**config.mk**
```make
export PLATFORM = ihp-sg13g2
export DESIGN_NAME = gate_vector_sequencer_flat
export DESIGN_NICKNAME = d
export VERILOG_FILES = /design/src/rtl/gate_vector_sequencer_if.sv /design/src/rtl/gate_vector_sequencer.sv /design/src/flat_wrapper.sv
export SDC_FILE = /design/constraint.sdc
export NUM_CORES = 1
export LEC_CHECK = 0
export BUFFER_PORTS_ARGS = -buffer_cell sg13g2_buf_2
export CORE_AREA = 20 20 83 86
export DETAILED_ROUTE_END_ITERATION = 8
export DIE_AREA = 0 0 103 106
export GPL_ROUTABILITY_DRIVEN = 0
export HOLD_SLACK_MARGIN = 0.03
export MAX_ROUTING_LAYER = Metal4
export SYNTH_ARGS = -nofsm -noshare
export SYNTH_HDL_FRONTEND = slang
export SYNTH_SLANG_ARGS = --single-unit
```
**constraint.sdc**
```tcl
create_clock -name clk -period 3.27 [get_ports clk]
set_clock_uncertainty 0.15 [all_clocks]
set_input_delay 0.4905 -clock clk [delete_from_list [all_inputs] [get_ports clk]]
set_output_delay 0.4905 -clock clk [all_outputs]
set_load 0.03 [all_outputs]
```
**src/rtl/gate_vector_sequencer_if.sv**
```systemverilog
// Stimulus/check bus between the gate vector sequencer and its environment.
// master: the sequencer (drives the vector and status, receives start and
//         the gate output).
// slave : the environment (drives start and the gate output).
// Signals:
//   start     - begin a run
//   dut_out   - gate output under test
//   vec_out   - input vector driven to the gate (N_IN bits)
//   busy      - run in progress
//   mismatch  - one-cycle pulse after a failed compare
//   done      - run complete, held until the next start
//   pass      - valid with done, high when no vector failed
//   err_count - failed vectors in the current or last run (N_IN+1 bits)
//   cur_index - index of the vector currently applied (N_IN bits)
interface gate_vector_sequencer_if #(
  parameter int unsigned N_IN = 2
);
  logic            start;
  logic            dut_out;
  logic [N_IN-1:0] vec_out;
  logic            busy;
  logic            mismatch;
  logic            done;
  logic            pass;
  logic [N_IN:0]   err_count;
  logic [N_IN-1:0] cur_index;

  modport master (
    input  start, dut_out,
    output vec_out, busy, mismatch, done, pass, err_count, cur_index
  );

  modport slave (
    output start, dut_out,
    input  vec_out, busy, mismatch, done, pass, err_count, cur_index
  );
endinterface

```
**src/rtl/gate_vector_sequencer.sv**
```systemverilog
// Self-checking stimulus sequencer for an N_IN-input combinational gate.
// Walks every input vector, holds each for HOLD cycles, samples the gate
// output on the last hold edge and compares it with EXP_TABLE[vector].
// Ports:
//   clk   - rising-edge clock
//   rst_n - asynchronous active-low reset
//   bus   - master side of gate_vector_sequencer_if (start/dut_out in,
//           vec_out/busy/mismatch/done/pass/err_count/cur_index out)
// All bus outputs come straight from flops.
module gate_vector_sequencer #(
  parameter int unsigned          N_IN      = 2,
  parameter int unsigned          HOLD      = 10,
  parameter logic [2**N_IN-1:0]   EXP_TABLE = 4'b1000
) (
  input  logic                    clk,
  input  logic                    rst_n,
  gate_vector_sequencer_if.master bus
);

  localparam int unsigned NVEC = 2**N_IN;
  localparam int unsigned HW   = (HOLD > 1) ? $clog2(HOLD) : 1;
  localparam int unsigned EW   = N_IN + 1;

  typedef enum logic [1:0] {
    S_IDLE  = 2'd0,
    S_DRIVE = 2'd1,
    S_DONE  = 2'd2
  } state_t;

  state_t          state_q, state_d;
  logic [N_IN-1:0] idx_q, idx_d;
  logic [HW-1:0]   hold_q, hold_d;
  logic [EW-1:0]   err_q, err_d;
  logic            mis_q, mis_d;
  logic            busy_q, busy_d;
  logic            done_q, done_d;
  logic            pass_q, pass_d;

  logic            cmp_edge_c;
  logic            last_vec_c;
  logic            fail_c;

  // Compare happens on the last edge of each vector's hold window.
  assign cmp_edge_c = (state_q == S_DRIVE) && (hold_q == HW'(HOLD - 1));
  assign last_vec_c = (idx_q == N_IN'(NVEC - 1));
  assign fail_c     = cmp_edge_c && (bus.dut_out != EXP_TABLE[idx_q]);

  // State and output registers.
  always_ff @(posedge clk or negedge rst_n) begin
    if (!rst_n) begin
      state_q <= S_IDLE;
      idx_q   <= '0;
      hold_q  <= '0;
      err_q   <= '0;
      mis_q   <= 1'b0;
      busy_q  <= 1'b0;
      done_q  <= 1'b0;
      pass_q  <= 1'b0;
    end else begin
      state_q <= state_d;
      idx_q   <= idx_d;
      hold_q  <= hold_d;
      err_q   <= err_d;
      mis_q   <= mis_d;
      busy_q  <= busy_d;
      done_q  <= done_d;
      pass_q  <= pass_d;
    end
  end

  // Next-state logic; start is only honoured outside DRIVE.
  always_comb begin
    state_d = state_q;
    case (state_q)
      S_IDLE,
      S_DONE:  if (bus.start) state_d = S_DRIVE;
      S_DRIVE: if (cmp_edge_c && last_vec_c) state_d = S_DONE;
      default: state_d = S_IDLE;
    endcase
  end

  // Datapath and registered-output next values.
  always_comb begin
    idx_d  = idx_q;
    hold_d = hold_q;
    err_d  = err_q;
    mis_d  = 1'b0;
    case (state_q)
      S_IDLE,
      S_DONE: begin
        if (bus.start) begin
          idx_d  = '0;
          hold_d = '0;
          err_d  = '0;
        end
      end
      S_DRIVE: begin
        if (cmp_edge_c) begin
          mis_d = fail_c;
          if (fail_c) err_d = err_q + EW'(1);
          // Final vector keeps its index so vec_out holds it in DONE.
          if (!last_vec_c) begin
            idx_d  = idx_q + N_IN'(1);
            hold_d = '0;
          end
        end else begin
          hold_d = hold_q + HW'(1);
        end
      end
      default: ;
    endcase
    // Status follows the state being entered so pass sees the final count.
    busy_d = (state_d == S_DRIVE);
    done_d = (state_d == S_DONE);
    pass_d = (state_d == S_DONE) && (err_d == '0);
  end

  assign bus.vec_out   = idx_q;
  assign bus.cur_index = idx_q;
  assign bus.err_count = err_q;
  assign bus.mismatch  = mis_q;
  assign bus.busy      = busy_q;
  assign bus.done      = done_q;
  assign bus.pass      = pass_q;

endmodule
```
**src/flat_wrapper.sv**
```systemverilog
// flat-port wrapper written by rule: the top's interface ports become plain ports
module gate_vector_sequencer_flat 
#(
  parameter int unsigned          N_IN      = 2,
  parameter int unsigned          HOLD      = 10,
  parameter logic [2**N_IN-1:0]   EXP_TABLE = 4'b1000
)
  (clk, rst_n, bus_start, bus_dut_out, bus_vec_out, bus_busy, bus_mismatch, bus_done, bus_pass, bus_err_count, bus_cur_index);
  gate_vector_sequencer_if #(.N_IN(N_IN)) bus_i ();
  input  logic clk;
  input  logic rst_n;
  input wire logic [$bits(bus_i.start)-1:0] bus_start;
  input wire logic [$bits(bus_i.dut_out)-1:0] bus_dut_out;
  output wire logic [$bits(bus_i.vec_out)-1:0] bus_vec_out;
  output wire logic [$bits(bus_i.busy)-1:0] bus_busy;
  output wire logic [$bits(bus_i.mismatch)-1:0] bus_mismatch;
  output wire logic [$bits(bus_i.done)-1:0] bus_done;
  output wire logic [$bits(bus_i.pass)-1:0] bus_pass;
  output wire logic [$bits(bus_i.err_count)-1:0] bus_err_count;
  output wire logic [$bits(bus_i.cur_index)-1:0] bus_cur_index;
  assign bus_i.start = bus_start;
  assign bus_i.dut_out = bus_dut_out;
  assign bus_vec_out = bus_i.vec_out;
  assign bus_busy = bus_i.busy;
  assign bus_mismatch = bus_i.mismatch;
  assign bus_done = bus_i.done;
  assign bus_pass = bus_i.pass;
  assign bus_err_count = bus_i.err_count;
  assign bus_cur_index = bus_i.cur_index;
  gate_vector_sequencer #(.N_IN(N_IN), .HOLD(HOLD), .EXP_TABLE(EXP_TABLE)) u_core (.clk(clk), .rst_n(rst_n), .bus(bus_i));
endmodule
```
==> impl_metrics.tcl <==
set metrics [dict create \
    status "finished, final reports clean" \
    fin_crit_ns 1.32 \
    ir_drop_v 0.00254 \
    vias 544 \
    drc 0 \
    synth_seq_cells 13 \
    synthToLayoutAreaGrowth_pct 12.4 \
    syn_area_per_cell_sq_um 16.1 \
    n_tap_cell 0 \
    grt_pass1_vias 582 \
    synth_area_leaders "dfrbpq_1 52%, o21ai_1 6.7%, mux2_1 4.4%" \
    io_pins 15 \
    drt-initial-drc-count 21 \
    synth_nets 80 \
    path_max_fanout 8 \
    post-route-period-util_pct 40.5 \
    wl_per_cell_microns 22.5 \
    p_leak_nw 155 \
    die_x_microns 103 \
    grt_overflow_total 0 \
    grt_pass1_wl_microns 3380 \
    yosysUniqueCellTypes 21 \
    final_cell_area_sq_um 1380 \
    root_buffer "buf_2" \
    yosys_warnings 1 \
    seq_area_sq_um 637 \
    detail_route.first_pass.iterations 4 \
    grt_max_degree 9 \
    drive_above_1_share_pct 19.4 \
    synth-main-ff-cell "dfrbpq_1" \
    postCtsResizedCells 0 \
    fp.dieArea_sq_um 10900 \
    max_slew_margin_pct 90.9 \
    power_density_nw_per_um2 422 \
    hp-class "flip-flop to flip-flop" \
    arrival_ns 1.23 \
    antenna_found_initial 0 \
    clock.fmax_mhz 755 \
    ctsHoldBuffers 0 \
    ctsHtreeMaxLevel 1 \
    final_hold_viol_count 0 \
    grt.total_usage_pct 4.03 \
    cts_setup_buffers 0 \
    drt_wl_total_microns 2100 \
    drv_fanout 0 \
    synth_top_area_share_pct 51.9 \
    cts_tree "done" \
    clock_path_buffers 2 \
    layout.nets 98 \
    syn_area_sq_um 1230 \
    multi_input_area_sq_um 548 \
    setup_viol 0 \
    insertion_delay_ns 0.17 \
    tns_ns 0 \
    cts_sinks 13 \
    worst_slack_ns 1.95 \
    slew_violations 0 \
    tightest_slew_ns 0.229 \
    synth_cells 76 \
    cap_violations 0 \
    row_count 16 \
    start_util_pct 32.5 \
    hpwl_microns 1580 \
    via_per_inst 5.85 \
    post-place-ws_ns 1.93 \
    path_class "flip-flop to flip-flop" \
    die_y_microns 106 \
    fin_cells 93 \
    postLayoutCoreUtil_pct 36.5 \
    portBuffers 14 \
    final_antenna_net_count 0 \
    critPathLaunchType "flip-flop" \
    antenna_cells 0 \
    yosysTopAreaCell "dfrbpq_1" \
    fp.coreArea_sq_um 3770 \
    seq_area_frac_synth_pct 51.9 \
    fillers 250 \
    place_area_sq_um 1350 \
    cts_buffers 3 \
    endpoint_kind "flip-flop" \
    grt_setup_unrepaired "false" \
    required_ns 3.18 \
    clkTransAtPathRegs_ns 0.08 \
    dpl.cell_count 89 \
]
[state kept, by name, summed over array words and instances (netlist names)]
register	count
u_core.bus.pass	1
u_core.hold_q	4
u_core.bus.err_count	3
u_core.bus.done	1
u_core.bus.cur_index	2
u_core.bus.mismatch	1
u_core.bus.busy	1
[cells in the final DEF, fill, tap and decap left out]
cell type / instances
a21o_1: 1
mux2_1: 3
or4_1: 1
xnor2_1: 1
nor2_1: 7
nand2_1: 4
buf_1: 1
nand3_1: 5
or2_1: 1
nor2b_2: 1
nand2b_1: 5
buf_2: 17
and3_1: 2
xor2_1: 1
and2_1: 4
a22oi_1: 1
dfrbpq_1: 13
nor3_1: 4
a21oi_1: 3
o21ai_1: 9
nor2b_1: 3
inv_1: 6
[stage by stage]
stage,power [mW],hold WS [ns]
2_1_floorplan,0.476,0.156
4_1_cts,0.586,0.188
5_1_grt,0.619,0.216
6_report,0.582,0.181
3_3_place_gp,0.532,0.164
3_5_place_dp,0.534,0.164
[cell usage after synthesis, drive strengths merged, types with 2 or more instances]
master  number
a21oi        3
and2         4
and3         2
buf          2
dfrbpq      13
inv          5
mux2         3
nand2        4
nand2b       5
nand3        5
nor2         7
nor2b        4
nor3         4
o21ai        9
[kinds of logic after synthesis]
| family | Yosys count | synth area share (%) |
|---|---|---|
| and+or+nand+nor | 37 | 27.1 |
| AOI/OAI and AO/OA | 14 | 10.8 |
| DFF | 13 | 51.9 |
| buffers and inverters | 7 | 3.40 |
| muxes | 3 | 4.44 |
| xor gates and xnor gates | 2 | 2.37 |
[where the power goes]
| part | switching, mW | total, mW | internal, mW |
|---|---|---|---|
| logic | 0.118 | 0.203 | 0.0846 |
| clock network | 0.0330 | 0.0525 | 0.0194 |
| registers | 0.0396 | 0.327 | 0.287 |
| total | 0.191 | 0.582 | 0.391 |
[worst max-delay path, stage by stage, from the launching register on]
cell and delay [ns]:
dfrbpq_1 0.26, nor2b_2 0.22, nand3_1 0.22, nor3_1 0.17
mux2_1 0.19
[worst paths after layout]
path                                                           from                                   to  slack [ns]  cells after the start
worst min-delay path            u_core.bus.cur_index[1]$_DFFE_PN0P_  u_core.bus.cur_index[1]$_DFFE_PN0P_        0.18                      2
max in group asynchronous                                     rst_n    u_core.bus.err_count[1]$_DFF_PN0_        2.28                      2
worst max-delay path                      u_core.bus.busy$_DFF_PN0_    u_core.bus.err_count[1]$_DFF_PN0_        1.95                      4
worst min register to register  u_core.bus.cur_index[1]$_DFFE_PN0P_  u_core.bus.cur_index[1]$_DFFE_PN0P_        0.18                      2
min in group asynchronous                                     rst_n  u_core.bus.cur_index[0]$_DFFE_PN0P_        0.38                      1
worst max register to register            u_core.bus.busy$_DFF_PN0_    u_core.bus.err_count[1]$_DFF_PN0_        1.95                      4
[routing by layer]
metal | wire [microns] | vias to the layer above | global-route usage (%)
Metal5 | 0 | - | -
Metal4 | 10 | 0 | 0
Metal3 | 1030 | 4 | 5.30
Metal2 | 1060 | 239 | 6.30
Metal1 | - | 301 | -
[cell type report]
type,instances,area share (%)
Sequential cell,13,46.2
Multi-Input combinational cell,56,39.7
Timing Repair Buffer,15,9.74
Clock buffer,3,1.97
Inverter,5,1.97
Clock inverter,1,0.395
Note: power is estimated with default switching activity, not from simulation.
